==> src/rtl/ahb_pkg.sv <==
// Shared AHB-lite constants and the address-phase record held by the arbiter.
package ahb_pkg;

  localparam int AHB_AW = 32;

  localparam logic [1:0] HTRANS_IDLE   = 2'b00;
  localparam logic [1:0] HTRANS_BUSY   = 2'b01;
  localparam logic [1:0] HTRANS_NONSEQ = 2'b10;
  localparam logic [1:0] HTRANS_SEQ    = 2'b11;

  localparam logic [1:0] HRESP_OKAY  = 2'b00;
  localparam logic [1:0] HRESP_ERROR = 2'b01;

  // Held address width follows AHB_AW; the arbiter's P_AW must match it.
  typedef struct packed {
    logic [AHB_AW-1:0] haddr;
    logic              hwrite;
    logic [2:0]        hsize;
  } aph_t;

endpackage

==> src/rtl/ahb_mrslv_arb2_if.sv <==
// AHB-lite port bundle; master drives address/data phase, slave returns response.
interface ahb_mrslv_arb2_if #(parameter int P_AW = 32);
  logic [P_AW-1:0] haddr;
  logic [1:0]      htrans;
  logic            hwrite;
  logic [2:0]      hsize;
  logic [31:0]     hwdata;
  logic            hsel;
  logic            hready;
  logic [31:0]     hrdata;
  logic            hreadyout;
  logic [1:0]      hresp;

  modport master (output haddr, htrans, hwrite, hsize, hwdata, hsel, hready,
                  input  hrdata, hreadyout, hresp);
  modport slave  (input  haddr, htrans, hwrite, hsize, hwdata, hsel, hready,
                  output hrdata, hreadyout, hresp);
endinterface

==> src/rtl/ahb_arb_aph_hold.sv <==
// Per-port address-phase holding register: captures a live transfer that was
// not issued and keeps it pending until the arbiter grants it.
module ahb_arb_aph_hold
  import ahb_pkg::*;
(
  input  logic clk,
  input  logic resetn,
  input  logic live_i,
  input  logic issue_i,
  input  aph_t aph_i,
  output logic pend_o,
  output aph_t aph_o
);

  logic pend_q, pend_d;
  aph_t aph_q, aph_d;

  // A port is never pending and live together, so grant always wins here.
  always_comb begin
    pend_d = pend_q;
    aph_d  = aph_q;
    if (issue_i) begin
      pend_d = 1'b0;
    end else if (live_i) begin
      pend_d = 1'b1;
      aph_d  = aph_i;
    end
  end

  always_ff @(posedge clk or negedge resetn) begin
    if (!resetn) begin
      pend_q <= 1'b0;
      aph_q  <= '0;
    end else begin
      pend_q <= pend_d;
      aph_q  <= aph_d;
    end
  end

  assign pend_o = pend_q;
  assign aph_o  = aph_q;

endmodule

==> src/rtl/ahb_mrslv_arb2.sv <==
// Two AHB-lite slave ports sharing one downstream slave, round-robin arbitrated.
// Define AHB_ARB_FIXED_PRIO_EN for fixed priority (port0 always wins).
module ahb_mrslv_arb2
  import ahb_pkg::*;
#(
  parameter int P_AW = AHB_AW
) (
  input  logic                    clk,
  input  logic                    resetn,
  ahb_mrslv_arb2_if.slave         ahb_s0,
  ahb_mrslv_arb2_if.slave         ahb_s1,
  ahb_mrslv_arb2_if.master        ahb_out,
  output logic                    arb_dph_port
);

  logic [1:0] live, pend, req, grant, own;
  aph_t [1:0] live_aph, pend_aph;
  aph_t       sel_aph;
  logic       win, issue;
  logic       dph_vld_q, dph_vld_d;
  logic       dph_port_q, dph_port_d;

  assign live[0] = ahb_s0.hsel & ahb_s0.htrans[1] & ahb_s0.hready;
  assign live[1] = ahb_s1.hsel & ahb_s1.htrans[1] & ahb_s1.hready;

  assign live_aph[0] = '{haddr: ahb_s0.haddr, hwrite: ahb_s0.hwrite, hsize: ahb_s0.hsize};
  assign live_aph[1] = '{haddr: ahb_s1.haddr, hwrite: ahb_s1.hwrite, hsize: ahb_s1.hsize};

  assign req   = pend | live;
  assign issue = ahb_out.hreadyout & (|req);

`ifdef AHB_ARB_FIXED_PRIO_EN
  assign win = ~req[0];
`else
  logic rr_q;

  // rr_q names the port that wins the next conflict; it flips to the loser.
  assign win = (&req) ? rr_q : req[1];

  always_ff @(posedge clk or negedge resetn) begin
    if (!resetn)    rr_q <= 1'b0;
    else if (issue) rr_q <= ~win;
  end
`endif

  assign grant = issue ? (win ? 2'b10 : 2'b01) : 2'b00;

  for (genvar g = 0; g < 2; g++) begin : g_hold
    ahb_arb_aph_hold u_hold (
      .clk     (clk),
      .resetn  (resetn),
      .live_i  (live[g]),
      .issue_i (grant[g]),
      .aph_i   (live_aph[g]),
      .pend_o  (pend[g]),
      .aph_o   (pend_aph[g])
    );
  end

  assign sel_aph = pend[win] ? pend_aph[win] : live_aph[win];

  // SEQ from a master is re-issued as NONSEQ: arbitration breaks bursts.
  assign ahb_out.haddr  = sel_aph.haddr;
  assign ahb_out.hwrite = sel_aph.hwrite;
  assign ahb_out.hsize  = sel_aph.hsize;
  assign ahb_out.htrans = (|req) ? HTRANS_NONSEQ : HTRANS_IDLE;
  assign ahb_out.hsel   = |req;
  assign ahb_out.hready = ahb_out.hreadyout;
  assign ahb_out.hwdata = dph_port_q ? ahb_s1.hwdata : ahb_s0.hwdata;

  always_comb begin
    dph_vld_d  = dph_vld_q;
    dph_port_d = dph_port_q;
    if (ahb_out.hreadyout) begin
      dph_vld_d = issue;
      if (issue) dph_port_d = win;
    end
  end

  always_ff @(posedge clk or negedge resetn) begin
    if (!resetn) begin
      dph_vld_q  <= 1'b0;
      dph_port_q <= 1'b0;
    end else begin
      dph_vld_q  <= dph_vld_d;
      dph_port_q <= dph_port_d;
    end
  end

  assign own[0] = dph_vld_q & ~dph_port_q;
  assign own[1] = dph_vld_q &  dph_port_q;

  assign ahb_s0.hreadyout = pend[0] ? 1'b0 : (own[0] ? ahb_out.hreadyout : 1'b1);
  assign ahb_s1.hreadyout = pend[1] ? 1'b0 : (own[1] ? ahb_out.hreadyout : 1'b1);
  assign ahb_s0.hresp     = own[0] ? ahb_out.hresp : HRESP_OKAY;
  assign ahb_s1.hresp     = own[1] ? ahb_out.hresp : HRESP_OKAY;
  assign ahb_s0.hrdata    = ahb_out.hrdata;
  assign ahb_s1.hrdata    = ahb_out.hrdata;

  assign arb_dph_port = dph_port_q;

endmodule

==> src/flat_wrapper.sv <==
// flat-port wrapper written by rule: the top's interface ports become plain ports
module ahb_mrslv_arb2_flat import ahb_pkg::*;
#(
  parameter int P_AW = AHB_AW
)
  (clk, resetn, arb_dph_port, ahb_s0_haddr, ahb_s0_htrans, ahb_s0_hwrite, ahb_s0_hsize, ahb_s0_hwdata, ahb_s0_hsel, ahb_s0_hready, ahb_s0_hrdata, ahb_s0_hreadyout, ahb_s0_hresp, ahb_s1_haddr, ahb_s1_htrans, ahb_s1_hwrite, ahb_s1_hsize, ahb_s1_hwdata, ahb_s1_hsel, ahb_s1_hready, ahb_s1_hrdata, ahb_s1_hreadyout, ahb_s1_hresp, ahb_out_haddr, ahb_out_htrans, ahb_out_hwrite, ahb_out_hsize, ahb_out_hwdata, ahb_out_hsel, ahb_out_hready, ahb_out_hrdata, ahb_out_hreadyout, ahb_out_hresp);
  ahb_mrslv_arb2_if #(.P_AW(P_AW)) ahb_s0_i ();
  ahb_mrslv_arb2_if #(.P_AW(P_AW)) ahb_s1_i ();
  ahb_mrslv_arb2_if #(.P_AW(P_AW)) ahb_out_i ();
  input  logic clk;
  input  logic resetn;
  output logic arb_dph_port;
  input wire logic [$bits(ahb_s0_i.haddr)-1:0] ahb_s0_haddr;
  input wire logic [$bits(ahb_s0_i.htrans)-1:0] ahb_s0_htrans;
  input wire logic [$bits(ahb_s0_i.hwrite)-1:0] ahb_s0_hwrite;
  input wire logic [$bits(ahb_s0_i.hsize)-1:0] ahb_s0_hsize;
  input wire logic [$bits(ahb_s0_i.hwdata)-1:0] ahb_s0_hwdata;
  input wire logic [$bits(ahb_s0_i.hsel)-1:0] ahb_s0_hsel;
  input wire logic [$bits(ahb_s0_i.hready)-1:0] ahb_s0_hready;
  output wire logic [$bits(ahb_s0_i.hrdata)-1:0] ahb_s0_hrdata;
  output wire logic [$bits(ahb_s0_i.hreadyout)-1:0] ahb_s0_hreadyout;
  output wire logic [$bits(ahb_s0_i.hresp)-1:0] ahb_s0_hresp;
  input wire logic [$bits(ahb_s1_i.haddr)-1:0] ahb_s1_haddr;
  input wire logic [$bits(ahb_s1_i.htrans)-1:0] ahb_s1_htrans;
  input wire logic [$bits(ahb_s1_i.hwrite)-1:0] ahb_s1_hwrite;
  input wire logic [$bits(ahb_s1_i.hsize)-1:0] ahb_s1_hsize;
  input wire logic [$bits(ahb_s1_i.hwdata)-1:0] ahb_s1_hwdata;
  input wire logic [$bits(ahb_s1_i.hsel)-1:0] ahb_s1_hsel;
  input wire logic [$bits(ahb_s1_i.hready)-1:0] ahb_s1_hready;
  output wire logic [$bits(ahb_s1_i.hrdata)-1:0] ahb_s1_hrdata;
  output wire logic [$bits(ahb_s1_i.hreadyout)-1:0] ahb_s1_hreadyout;
  output wire logic [$bits(ahb_s1_i.hresp)-1:0] ahb_s1_hresp;
  output wire logic [$bits(ahb_out_i.haddr)-1:0] ahb_out_haddr;
  output wire logic [$bits(ahb_out_i.htrans)-1:0] ahb_out_htrans;
  output wire logic [$bits(ahb_out_i.hwrite)-1:0] ahb_out_hwrite;
  output wire logic [$bits(ahb_out_i.hsize)-1:0] ahb_out_hsize;
  output wire logic [$bits(ahb_out_i.hwdata)-1:0] ahb_out_hwdata;
  output wire logic [$bits(ahb_out_i.hsel)-1:0] ahb_out_hsel;
  output wire logic [$bits(ahb_out_i.hready)-1:0] ahb_out_hready;
  input wire logic [$bits(ahb_out_i.hrdata)-1:0] ahb_out_hrdata;
  input wire logic [$bits(ahb_out_i.hreadyout)-1:0] ahb_out_hreadyout;
  input wire logic [$bits(ahb_out_i.hresp)-1:0] ahb_out_hresp;
  assign ahb_s0_i.haddr = ahb_s0_haddr;
  assign ahb_s0_i.htrans = ahb_s0_htrans;
  assign ahb_s0_i.hwrite = ahb_s0_hwrite;
  assign ahb_s0_i.hsize = ahb_s0_hsize;
  assign ahb_s0_i.hwdata = ahb_s0_hwdata;
  assign ahb_s0_i.hsel = ahb_s0_hsel;
  assign ahb_s0_i.hready = ahb_s0_hready;
  assign ahb_s0_hrdata = ahb_s0_i.hrdata;
  assign ahb_s0_hreadyout = ahb_s0_i.hreadyout;
  assign ahb_s0_hresp = ahb_s0_i.hresp;
  assign ahb_s1_i.haddr = ahb_s1_haddr;
  assign ahb_s1_i.htrans = ahb_s1_htrans;
  assign ahb_s1_i.hwrite = ahb_s1_hwrite;
  assign ahb_s1_i.hsize = ahb_s1_hsize;
  assign ahb_s1_i.hwdata = ahb_s1_hwdata;
  assign ahb_s1_i.hsel = ahb_s1_hsel;
  assign ahb_s1_i.hready = ahb_s1_hready;
  assign ahb_s1_hrdata = ahb_s1_i.hrdata;
  assign ahb_s1_hreadyout = ahb_s1_i.hreadyout;
  assign ahb_s1_hresp = ahb_s1_i.hresp;
  assign ahb_out_haddr = ahb_out_i.haddr;
  assign ahb_out_htrans = ahb_out_i.htrans;
  assign ahb_out_hwrite = ahb_out_i.hwrite;
  assign ahb_out_hsize = ahb_out_i.hsize;
  assign ahb_out_hwdata = ahb_out_i.hwdata;
  assign ahb_out_hsel = ahb_out_i.hsel;
  assign ahb_out_hready = ahb_out_i.hready;
  assign ahb_out_i.hrdata = ahb_out_hrdata;
  assign ahb_out_i.hreadyout = ahb_out_hreadyout;
  assign ahb_out_i.hresp = ahb_out_hresp;
  ahb_mrslv_arb2 #(.P_AW(P_AW)) u_core (.clk(clk), .resetn(resetn), .ahb_s0(ahb_s0_i), .ahb_s1(ahb_s1_i), .ahb_out(ahb_out_i), .arb_dph_port(arb_dph_port));
endmodule
==> config.mk <==
export PLATFORM = asap7
export DESIGN_NAME = ahb_mrslv_arb2_flat
export DESIGN_NICKNAME = d
export VERILOG_FILES = /design/src/rtl/ahb_pkg.sv /design/src/rtl/ahb_mrslv_arb2_if.sv /design/src/rtl/ahb_arb_aph_hold.sv /design/src/rtl/ahb_mrslv_arb2.sv /design/src/flat_wrapper.sv
export SDC_FILE = /design/constraint.sdc
export NUM_CORES = 1
export LEC_CHECK = 0
export BUFFER_PORTS_ARGS = -buffer_cell BUFx2_ASAP7_75t_R
export CORE_MARGIN = 3
export CORE_UTILIZATION = 48
export CORNER = BC
export CTS_BUF_LIST = BUFx8_ASAP7_75t_R BUFx16f_ASAP7_75t_R
export CTS_CLUSTER_DIAMETER = 40
export DETAILED_ROUTE_END_ITERATION = 10
export HOLD_SLACK_MARGIN = 6.0
export PLACE_DENSITY = 0.81
export RECOVER_POWER = 25
export SLEW_MARGIN = 20
export SYNTH_ARGS = -nofsm -noshare
export SYNTH_HDL_FRONTEND = slang
export SYNTH_SLANG_ARGS = --single-unit
==> constraint.sdc <==
# times in ps, capacitances in fF
create_clock -name clk -period 236 [get_ports clk]
set_input_delay 11.8 -clock clk [delete_from_list [all_inputs] [get_ports clk]]
set_output_delay 11.8 -clock clk [all_outputs]
set_load 1 [all_outputs]
======== Yosys cells after proc, flatten, opt, wreduce, memory -nomap -nowiden ========
Cells that the tools add are included.
W data, S select, Z words.
operators by class
  reductions and logical operators ........ 7
  multiplexer cells ....................... 22
  magnitude comparators ................... 1
  bitwise logic cells ..................... 12
operators with widths
  operator              number
  $mux W36              5
  $mux W32              1
  $mux W1               11
  $mux W2               5
  $reduce_and A2 Y1     4
  $and A1 B1 Y1         7
  $not A1 Y1            4
  $reduce_bool A2 Y1    2
  $lt A1 B2 Y1 const B  1
  $or A2 B2 Y2          1
  $reduce_or A2 Y1      1
word-level totals
  register bits after elaboration ......... 77
  bits of input ports ..................... 181
  word-level logic and storage cells ...... 53
  output and inout bits ................... 143

======== Logic depth before layout (Yosys ltp) ========
Gate-level depths: netlist of run 1.
  depth in word-level cells ............... 9
  gate-level depth with buffers ........... 7
  depth with buffers taken out ............ 5

======== Modules after synthesis ========
From an unflattened synthesis of run 1, not the netlist that was laid out.
unflattened totals
  cells, all modules ...................... 709
  area total of the unflattened synthesis .. 87.553 µm²
by module, submodules not included
  module            times used  cells an instance  area an instance (µm²)  seq. area each (µm²)
  ahb_arb_aph_hold  2           161                24.582                  14.026
  ahb_mrslv_arb2    1           387                38.389                  1.137

======== Least setup slack after synthesis of run 1 ========
Ideal clock, no wire load.
  path type ............................... register to register
  start point ............................. reg u_core.rr_q
  end point ............................... reg u_core.g_hold[1].u_hold.aph_q (netlist bit u_core.g_hold[1].u_hold.aph_o[31])
  data arrival time ....................... 163.4 ps
  data required time ...................... 221.4 ps
  path buffers ............................ 2
  path slack .............................. 57.9 ps
  setup time .............................. 14.6 ps
  stages on the path, launching flop included .. 8
  period minus slack after synthesis ...... 178.1 ps
  path through ............................ DFFASRHQNx1 INVx1 AO21x2 AO21x1 BUFx3 BUFx4f NAND2x1 OA21x2
on the way
  cells in the longest elaborated chain, start to end .. 5
ends and longest elaborated chain
  element                      line                    text
  start: declaration           ahb_mrslv_arb2.sv:35    logic rr_q;
  start signal: assignment     ahb_mrslv_arb2.sv:42    else if (issue) rr_q <= ~win;
  $mux W1                      ahb_mrslv_arb2.sv:38    assign win = (&req) ? rr_q : req[1];
  $mux W2 (2 in a row)         ahb_mrslv_arb2.sv:46    assign grant = issue ? (win ? 2'b10 : 2'b01) : 2'b00;
  $not A1 Y1 (no line)         --
  $reduce_and A2 Y1 (no line)  --
  end signal: assignment       ahb_arb_aph_hold.sv:36  aph_q <= aph_d;
  end: declaration             ahb_arb_aph_hold.sv:16  aph_t aph_q, aph_d;
No other way between the ends.
A chain may end at the register's enable or synchronous reset.

======== Worst setup path after layout of run 1 ========
  start point ............................. reg u_core.g_hold[0].u_hold.pend_q
  end point ............................... out ahb_out_haddr[12]
on the way
  cells in the longest elaborated chain, start to end .. 6
  elaborated cells between the ends (all ways) .. 10
  those cells by class .................... mux (8); bitwise (1); reduce/logical (1)
ends and longest elaborated chain
  element                                                                 line                    text
  start: declaration                                                      ahb_arb_aph_hold.sv:15  logic pend_q, pend_d;
  start signal: assignment                                                ahb_arb_aph_hold.sv:35  pend_q <= pend_d;
  $or A2 B2 Y2                                                            ahb_mrslv_arb2.sv:29    assign req = pend | live;
  $reduce_and A2 Y1                                                       ahb_mrslv_arb2.sv:38
  $mux W1                                                                 ahb_mrslv_arb2.sv:38
  $mux W36 (not written as such) or $mux W1 (tied branches) (2 in a row)  ahb_mrslv_arb2.sv:60    assign sel_aph = pend[win] ? pend_aph[win] : live_aph[win];
  $mux W36 *                                                              ahb_mrslv_arb2.sv:60
  end: declaration                                                        flat_wrapper.sv:33      output wire logic [$bits(ahb_out_i.haddr)-1:0] ahb_out_haddr;
Every way passes the cells marked *; elsewhere a longest branch is shown, timed or not. The select of a mux whose other input is x is not followed.

==> flow_summary.ini, run 1 <==
[detailed_routing]
drtPass1Iterations = 4
detail_route.vias_per_cell = 6.80
final_antenna_net_count = 0
num_vias = 7499
drtIter0Drc = 149
wl_m3_mm = 1.19
drc = 0
wire_per_inst_um = 2.42
wl_m2_um = 756
wl_mm = 2.67
wl_m4_um = 398

[clocking]
cts_buffers = 9
cts.sinks = 77
clk_pin_slew_ps = 13
clockBufferDepth = 2
insertion_delay_ps = 41
cts_htree_levels = 3
cts_tree = done
cts_root_buf = BUFx8

[grt]
grt_max_degree = 75
grt_pass1_vias = 6988
grt_pass1_wl_mm = 3.95
grt.total_usage = 0.0862
grt_overflow = 0

[die]
rows = 47
dieArea_um2 = 362
core_area_um2 = 164
die_height_um = 19.0
initial_core_util = 0.496
die_x_um = 19.0
pin_count = 324

[synth]
synth_area_leaders = DFFASRHQNx1 36%, OA21x2 9.4%, BUFx2 8.4%
synth-async-reset-ratio = 1.00
netlist_area_um2 = 81.5
yosys_warnings = 1
ys_ff_latch = 77
synth_comb_area_leader = compound AO/OA/AOI/OAI gates
synth.most_common_cell = BUFx2
ys_seq_area_frac = 0.358
ys_types = 25
synth_compound_area_frac = 0.306
yosys.area.top_type = DFFASRHQNx1
synthAdderAreaFrac = 0
yosysTopAreaCellShare = 0.358
syn_avg_cell_area_um2 = 0.132
synth_xor_area_frac = 0
ys.flop_type = DFFASRHQNx1
synthSimpleGateAreaFrac = 0.213
netlist_top_cells_count = 94 x BUFx2, 77 x DFFASRHQNx1, 76 x NAND2x1
syn_inst = 620

[timing]
slew_violations = 0
fin_skew_ps = 2.41
fmax_mhz = 3910
setup_ws_ps = -19.5
fin_tns_setup_ps = -353
setup_viol = 36
hold_violations = 0
rsz0062_at_grt = yes
min_period_ps = 255
tightest_slew_ps = 105
timing.slew.headroom = 0.671
period_share = 1.08

[critical_path]
crit_required_ps = 224
worstPathMaxFanout = 38
crit_type = flop to output pin
slowest_stage = DFFASRHQNx1
crit_arrival_ps = 244
critPathMaxStageDelay_ps = 56
crit_path_end_kind = output pin
path_cells = AO21x2 > BUFx6f > AND3x1 > AO21x1 > AOI21x1 > BUFx3
crit_path_start_kind = flop

[power]
fin_total_pwr_w = 0.00216
p_leak_nw = 62.2
peakVddDrop_v = 0.00526
powerDensity_nw_per_um2 = 19100

[finish]
syn_to_final_growth_pct = 39.2
stdcell_count = 1103
num_antenna_cells = 0
fin_area_um2 = 114
n_fill_cell = 755
fin_nets = 1186
drive_above_1_share = 0.546

[hold_path]
hold_path.class = primary input to flop

[place]
portBuffers = 224
pre_cts_slack_ps = 20.3
dp_hpwl_mm = 1.87
dp_cells = 916
gp_congestion = 0.582
place_area_um2 = 97.0

[run]
drv_cap = 0

[run_status]
status = finished with violations
violations = setup timing
## worst paths after layout
path / endpoint / cells past startpoint / start / slack [ps]
hold reg to reg: u_core.g_hold[1].u_hold.aph_o[0] / 2 / u_core.g_hold[1].u_hold.aph_o[0] / 47
setup / recovery: ahb_out_haddr[12] / 6 / u_core.g_hold[0].u_hold.pend_o / -19
setup reg to reg: u_core.g_hold[0].u_hold.aph_o[2] / 7 / u_core.g_hold[1].u_hold.pend_o / 25
min in group asynchronous: u_core.g_hold[1].u_hold.aph_o[18] / 4 / resetn / 13
hold / removal: u_core.g_hold[1].u_hold.aph_o[22] / 4 / ahb_s1_haddr[18] / 8
max in group asynchronous: u_core.g_hold[0].u_hold.aph_o[10] / 4 / resetn / 184
## worst max-delay path, delay by kind of cell (launching register included)
kind / cells / cell delay [ps]
flops: 1 / 56
buf+inv: 2 / 35
compound gates: 3 / 61
simple gates: 1 / 25
## kinds of logic (layout without fill, tap and decap cells)
group	Yosys count	count (layout)
buf+inv	124	437
other cells	2	78
compound gates	223	223
simple gates	194	194
flops	77	77
## layout by cell type (no fill, tap or decap), drive strengths merged
cell type	netlist	final
INV	3	7
AND3	75	75
BUF	121	430
AND2	34	34
TIELO	1	1
AOI22	2	2
AND5	1	1
AND4	1	1
AOI21	37	37
AO21	73	73
AOI211	36	36
NAND3	2	2
TIEHI	1	77
OA21	75	75
OR2	2	2
NAND2	77	77
NOR2	2	2
DFFASRHQN	77	77
## area by class of cell
class / count / area, µm² / share of cell area
multi-input combinational: 417 / 42.5 / 0.374
sequential: 77 / 29.2 / 0.257
clock buffer: 11 / 1.92 / 0.0170
timing repair buffer: 419 / 33.4 / 0.294
tie: 78 / 3.41 / 0.0301
inverter: 3 / 0.131 / 0.00116
clock inverter: 4 / 0.292 / 0.00257
tap: 94 / 2.74 / 0.0241
## where the power goes
group	total (W)	switching [W]	leakage, nW	internal [W]
clock	0.000398	0.000180	1.87	0.000218
combinational	0.00108	0.000480	50.9	0.000598
sequential	0.000688	0.0000818	9.50	0.000606
total	0.00216	0.000743	62.2	0.00142
## sequential cells by signal, summed over array words and instances (netlist names)
signal                       count
u_core.g_hold.u_hold.aph_o      72
u_core.g_hold.u_hold.pend_o      2
u_core.arb_dph_port              1
u_core.dph_vld_q                 1
u_core.rr_q                      1
## repair_timing
item / 4_1_cts / 5_1_grt
setup endpoints to repair: 36 / 36
hold endpoints to repair: 108 / 0
hold buffers: 154 / 0
resized for setup: 42 / 5
gates cloned: 4 / 1
setup buffers: 10 / 3
pin swaps: 8 / 21
## stage by stage
step	utilization	hold WS (ps)
final	0.690	7.83
after global routing	0.690	6.34
after CTS	0.687	7.10
after detailed placement	0.590	23.6
after global placement	0.590	23.6
after floorplan	-	-5.10
## routing by layer
metal | up-vias | track usage | part of all wire
M1 | 2770 | - | -
M3 | 625 | 0.160 | 0.45
M5 | 15 | 0.0611 | 0.12
M6 | 2 | 0.00183 | 0.0015
M7 | - | 0 | 0
M4 | 267 | 0.0444 | 0.15
M2 | 3820 | 0.160 | 0.28
(Power assumes the default switching activity.)
==> run 2: changes to the inputs <==
clock period = 250 ps   (was 236 ps; I/O delays follow)
==> run 2 against run 1 <==
- the flow still finishes with violations (setup timing)
- worst hold slack got worse by 0.52 ps
- core utilization decreased by 0.49 points
- die area unchanged
- sequential share of layout area increased by 0.18 points
- worst setup slack got worse by 20 ps
- combinational power decreased by 7%
- critical endpoint is now ahb_out_hsize[0]
- largest cell class unchanged
- largest power group unchanged
==> flow_summary.ini, run 2 (synthesis gave the netlist of run 1 again) <==
[run_status]
status = finished with violations
violations = setup timing

[timing]
setup_viol = 29
tightest_slew_ps = 268
fin_tns_setup_ps = -798
fmax_mhz = 3450
timing.slew.headroom = 0.162
slew_violations = 0
rsz0062_at_grt = yes
setup_ws_ps = -39.6
fin_hold_ws_ps = 7.31
period_share = 1.16
hold_violations = 0
min_period_ps = 290
fin_skew_ps = 1.70

[die]
pin_count = 324
dieArea_um2 = 362
die_height_um = 19.0
initial_core_util = 0.496
die_x_um = 19.0
rows = 47
core_area_um2 = 164

[finish]
drive_above_1_share = 0.547
fin_nets = 1188
seq_area_um2 = 29.2
layout_commonest_cell = BUFx2
final_cell_mix = 379 x BUFx2, 77 x DFFASRHQNx1, 77 x TIEHIx1
syn_to_final_growth_pct = 38.2
n_fill_cell = 813
multi_input_area_um2 = 42.9
num_antenna_cells = 0
largest_reg_flops = 72

[run]
drv_cap = 0

[power]
power.clock.fraction = 0.172
p_leak_nw = 60.7
powerDensity_nw_per_um2 = 17700
peakVddDrop_v = 0.00510
pwr-share-comb = 0.502
seq_power_share = 0.326
intPower_w = 0.00130
power_switching_w = 0.000703
fin_total_pwr_w = 0.00200
switching_share = 0.352

[critical_path]
crit_start = u_core.g_hold[1].u_hold.pend_o
worstPathMaxFanout = 74
slowest_stage = DFFASRHQNx1
critPathTopFamily = simple AND/OR/NAND/NOR gates
crit_path_end_kind = output pin
rr_startpoint = u_core.rr_q
crit_path_start_kind = flop
crit_buf_inv = 2
crit_required_ps = 238
critPathMaxStageDelay_ps = 55
crit_arrival_ps = 277
reg2reg_depth = 6
path_cells = NAND2x2 > BUFx12f > AND3x1 > AOI211x1 > AOI21x1 > BUFx2
worst-path-stages = 6
reg2reg_slack_ps = 37
crit_type = flop to output pin

[clocking]
cts_htree_levels = 3
clk_pin_slew_ps = 12
cts_buffers = 9
clockBufferDepth = 2
cts.sinks = 77
cts_tree = done
cts_root_buf = BUFx8
insertion_delay_ps = 40

[place]
pre_cts_slack_ps = 32.7
dp_hpwl_mm = 1.88
portBuffers = 224
gp_congestion = 0.579

[grt]
m4_usage = 0.0404
grt_pass1_wl_mm = 3.83
grtUsagem3 = 0.153
busiest_layer = M2
grt_max_degree = 78
grt_overflow = 0
gr-usage-m2 = 0.156
grt_pass1_vias = 6828
grt.total_usage = 0.0834

[detailed_routing]
wire_per_inst_um = 2.41
wl_mm = 2.66
detail_route.vias_per_cell = 6.85
num_vias = 7564
drtPass1Iterations = 4
drc = 0
drtIter0Drc = 183
final_antenna_net_count = 0

[hold_path]
hold_path.class = primary input to flop
min-delay-start = ahb_s0_htrans[1]
min_path_cells = 4
[run 2: worst reg2reg max path: stages, from the launching register on]
cell,delay [ps]
DFFASRHQNx1,51
INVx1,15
AO21x2,29
AO21x2,35
BUFx6f,34
NAND2x1,20
OA21x2,17
[run 2: layout make-up]
class / count / area share
tap: 94 / 0.0243
timing repair buffer: 419 / 0.288
clock buffer: 9 / 0.0140
tie: 78 / 0.0303
clock inverter: 5 / 0.00323
multi-input combinational: 419 / 0.380
inverter: 3 / 0.00116
sequential: 77 / 0.259
[run 2: through the flow]
stage | instance area (µm²) | util | std cells
after global placement | 97.0 | 0.590 | 918
final | 113 | 0.685 | 1104
after global routing | 113 | 0.685 | 1104
after detailed placement | 97.0 | 0.590 | 918
after floorplan | 84.9 | - | 696
after CTS | 110 | 0.671 | 1088
[run 2: timing repair]
action / CTS / global route
pin swaps: 1 / 8
hold buffers: 152 / 0
hold endpoints to repair: 154 / 0
endpoints found under the setup margin: 36 / 32
setup buffers: 4 / 10
resized for setup: 5 / 18
gates cloned: 0 / 6
[run 2: metal layers]
layer / up-vias / routed length [µm]
M7: - / 0
M2: 3863 / 783
M1: 2775 / -
M3: 654 / 1180
M4: 255 / 377
M5: 15 / 316
M6: 2 / 4
[run 2: power groups by stage]
stage | clock [W] | combinational [W] | sequential [W]
2_1_floorplan | 0 | 0.000677 | 0.000650
3_3_place_gp | 0 | 0.000894 | 0.000658
3_5_place_dp | 0 | 0.000900 | 0.000660
4_1_cts | 0.000346 | 0.000960 | 0.000650
5_1_grt | 0.000361 | 0.00105 | 0.000658
6_report | 0.000344 | 0.00100 | 0.000652
[run 2: final timing paths]
kind	to
worst max-delay path	ahb_out_hsize[0]
worst min register to register	u_core.g_hold[1].u_hold.aph_o[4]
max in group asynchronous	u_core.g_hold[1].u_hold.aph_o[9]
worst max register to register	u_core.g_hold[1].u_hold.aph_o[13]
min in group asynchronous	u_core.g_hold[1].u_hold.aph_o[18]
worst min-delay path	u_core.g_hold[0].u_hold.pend_o
==> run 3: changes to the inputs <==
PLACE_DENSITY = 0.83   (was 0.81)
==> run 3 against run 2 <==
- the run still ends with setup timing unresolved
- global-route usage hardly changed
- worst setup slack gained 34 ps
- routed wire length fell by 0.94%
- clock power grew 7.3%
- sequential share of layout area increased by 0.29 points
- cell area fell by 1.1%
- final cell count down 1.3%
- critical path depth grew 1
- flip-flop and latch count did not move
- worst hold slack improved by 0.41 ps
- count of clock-buffer cells in the layout is 1 higher
- core utilization down 0.76 points
- largest cell class unchanged
==> flow_summary.ini, run 3 (synthesis gave the netlist of run 1 again) <==
[timing]
hold_violations = 0
fin_skew_ps = 1.69
period_share = 1.02
rsz0062_at_grt = yes
timing.slew.headroom = 0.544
fin_tns_setup_ps = -22.2
fmax_mhz = 3920
setup_ws_ps = -5.12
min_period_ps = 255
tightest_slew_ps = 146
setup_viol = 8
slew_violations = 0

[clocking]
insertion_delay_ps = 40
clockBufferDepth = 2
clk_pin_slew_ps = 12
cts_htree_levels = 3
cts_root_buf = BUFx8
cts_buffers = 9
cts.sinks = 77
cts_tree = done

[grt]
grt_overflow = 0
grt_pass1_vias = 6758
grt_max_degree = 55
grt_pass1_wl_mm = 3.84
grt.total_usage = 0.0830

[finish]
drive_above_1_share = 0.541
final_cell_mix = 371 x BUFx2, 77 x DFFASRHQNx1, 77 x TIEHIx1
largest_reg_flops = 72
post-route-util = 0.678
syn_to_final_growth_pct = 36.7
num_antenna_cells = 0
layout_commonest_cell = BUFx2
fin_nets = 1172
n_fill_cell = 824

[critical_path]
reg2reg_slack_ps = -5
rr_startpoint = u_core.rr_q
crit_path_start_kind = flop
crit_type = flop to flop
critPathMaxStageDelay_ps = 51
critPathTopFamily = compound AO/OA/AOI/OAI gates
rr_endpoint = u_core.g_hold[1].u_hold.aph_o[13]
crit_path_end_kind = flop
crit_buf_inv = 3
slowest_stage = DFFASRHQNx1
crit_required_ps = 277
critPathMostFrequentCell = AO21x2
path_cells = INVx1 > AO21x2 > BUFx3 > AO21x2 > BUFx6f > NAND2x1 > OA21x2
worstPathMaxFanout = 54
crit_arrival_ps = 282
reg2reg_depth = 7

[run_status]
status = finished with violations
violations = setup timing

[power]
seq_power_share = 0.325
powerDensity_nw_per_um2 = 17900
peakVddDrop_v = 0.00588
power_switching_w = 0.000701
switching_share = 0.351
pwr-share-comb = 0.490
intPower_w = 0.00130
p_leak_nw = 59.9
power.clock.fraction = 0.185

[die]
die_x_um = 19.0
initial_core_util = 0.496
rows = 47
pin_count = 324
dieArea_um2 = 362
die_height_um = 19.0
core_area_um2 = 164

[place]
portBuffers = 224
dp_hpwl_mm = 1.93
gp_congestion = 0.574

[detailed_routing]
final_antenna_net_count = 0
wl_m4_um = 403
drtIter0Drc = 126
wire_per_inst_um = 2.42
detail_route.vias_per_cell = 6.83
wl_mm = 2.64
wl_m3_mm = 1.17
drtPass1Iterations = 4
drc = 0
wl_m2_um = 792
num_vias = 7443

[hold_path]
min_path_cells = 4
hold_path.class = primary input to flop
min-delay-start = ahb_s0_htrans[1]
whs_endpoint = u_core.g_hold[0].u_hold.pend_o

[run]
drv_cap = 0
## run 3: cell types whose count changed in the layout (fill, tap and decap cells not counted), sizes merged
| cell | before | now |
|---|---|---|
| BUF | 428 | 415 |
| INV | 8 | 9 |
| NAND2 | 78 | 77 |
| NOR2 | 3 | 2 |
## run 3: per-layer routing
metal / vias up / global-route usage
M1: 2743 / -
M2: 3821 / 0.158
M3: 614 / 0.155
M4: 225 / 0.0484
M5: 38 / 0.0462
M6: 2 / 0.00334
M7: - / 0
## run 3: cell type report
cell class | count | area (µm²) | share of cell area
multi-input combinational | 417 | 42.5 | 0.381
timing repair buffer | 405 | 31.3 | 0.281
inverter | 3 | 0.131 | 0.00118
sequential | 77 | 29.2 | 0.262
tie | 78 | 3.41 | 0.0306
tap | 94 | 2.74 | 0.0246
clock buffer | 10 | 1.75 | 0.0157
clock inverter | 6 | 0.437 | 0.00392
## run 3: through the flow
step / total power [W] / instance area (µm²) / instances / hold slack, ps / setup WS (ps)
2_1_floorplan: 0.00133 / 84.9 / 696 / -4.40 / 71.9
3_3_place_gp: 0.00155 / 96.8 / 913 / 17.7 / 29.0
3_5_place_dp: 0.00155 / 96.8 / 913 / 17.7 / 28.1
4_1_cts: 0.00198 / 111 / 1087 / 6.11 / 3.19
5_1_grt: 0.00207 / 111 / 1090 / 6.90 / -2.30
6_report: 0.00200 / 111 / 1090 / 7.72 / -5.12
## run 3: tightest hold or removal path, stage by stage
cell and delay (ps):
BUFx2 14, NAND3x2 13, AOI22x1 7, BUFx2 13
## run 3: power groups by stage
| stage | Combinational (W) | Clock (W) | Sequential [W] |
|---|---|---|---|
| 2_1_floorplan | 0.000677 | 0 | 0.000650 |
| 3_3_place_gp | 0.000888 | 0 | 0.000657 |
| 3_5_place_dp | 0.000895 | 0 | 0.000659 |
| 4_1_cts | 0.000957 | 0.000373 | 0.000650 |
| 5_1_grt | 0.00102 | 0.000389 | 0.000655 |
| 6_report | 0.000977 | 0.000369 | 0.000650 |
## run 3: worst max path at each step
| stage | start | endpoint | slack (ps) | cells after the start |
|---|---|---|---|---|
| after floorplan | u_core.rr_q | u_core.g_hold[1].u_hold.aph_o[31] | 72 | 7 |
| after global placement | u_core.rr_q | ahb_out_haddr[29] | 29 | 7 |
| after detailed placement | u_core.rr_q | ahb_out_haddr[29] | 28 | 7 |
| after CTS | u_core.rr_q | ahb_out_haddr[22] | 3 | 7 |
| after global routing | u_core.rr_q | ahb_out_haddr[20] | -2 | 7 |
| final | u_core.rr_q | u_core.g_hold[1].u_hold.aph_o[13] | -5 | 7 |
## run 3: what timing repair did
| item | 4_1_cts | 5_1_grt |
|---|---|---|
| pin swaps | 0 | 16 |
| setup buffers | 4 | 1 |
| hold endpoints to repair | 127 | 0 |
| gates cloned | 0 | 2 |
| hold buffers | 154 | 0 |
| gates resized for setup | 2 | 12 |
| setup endpoints to repair | 36 | 35 |
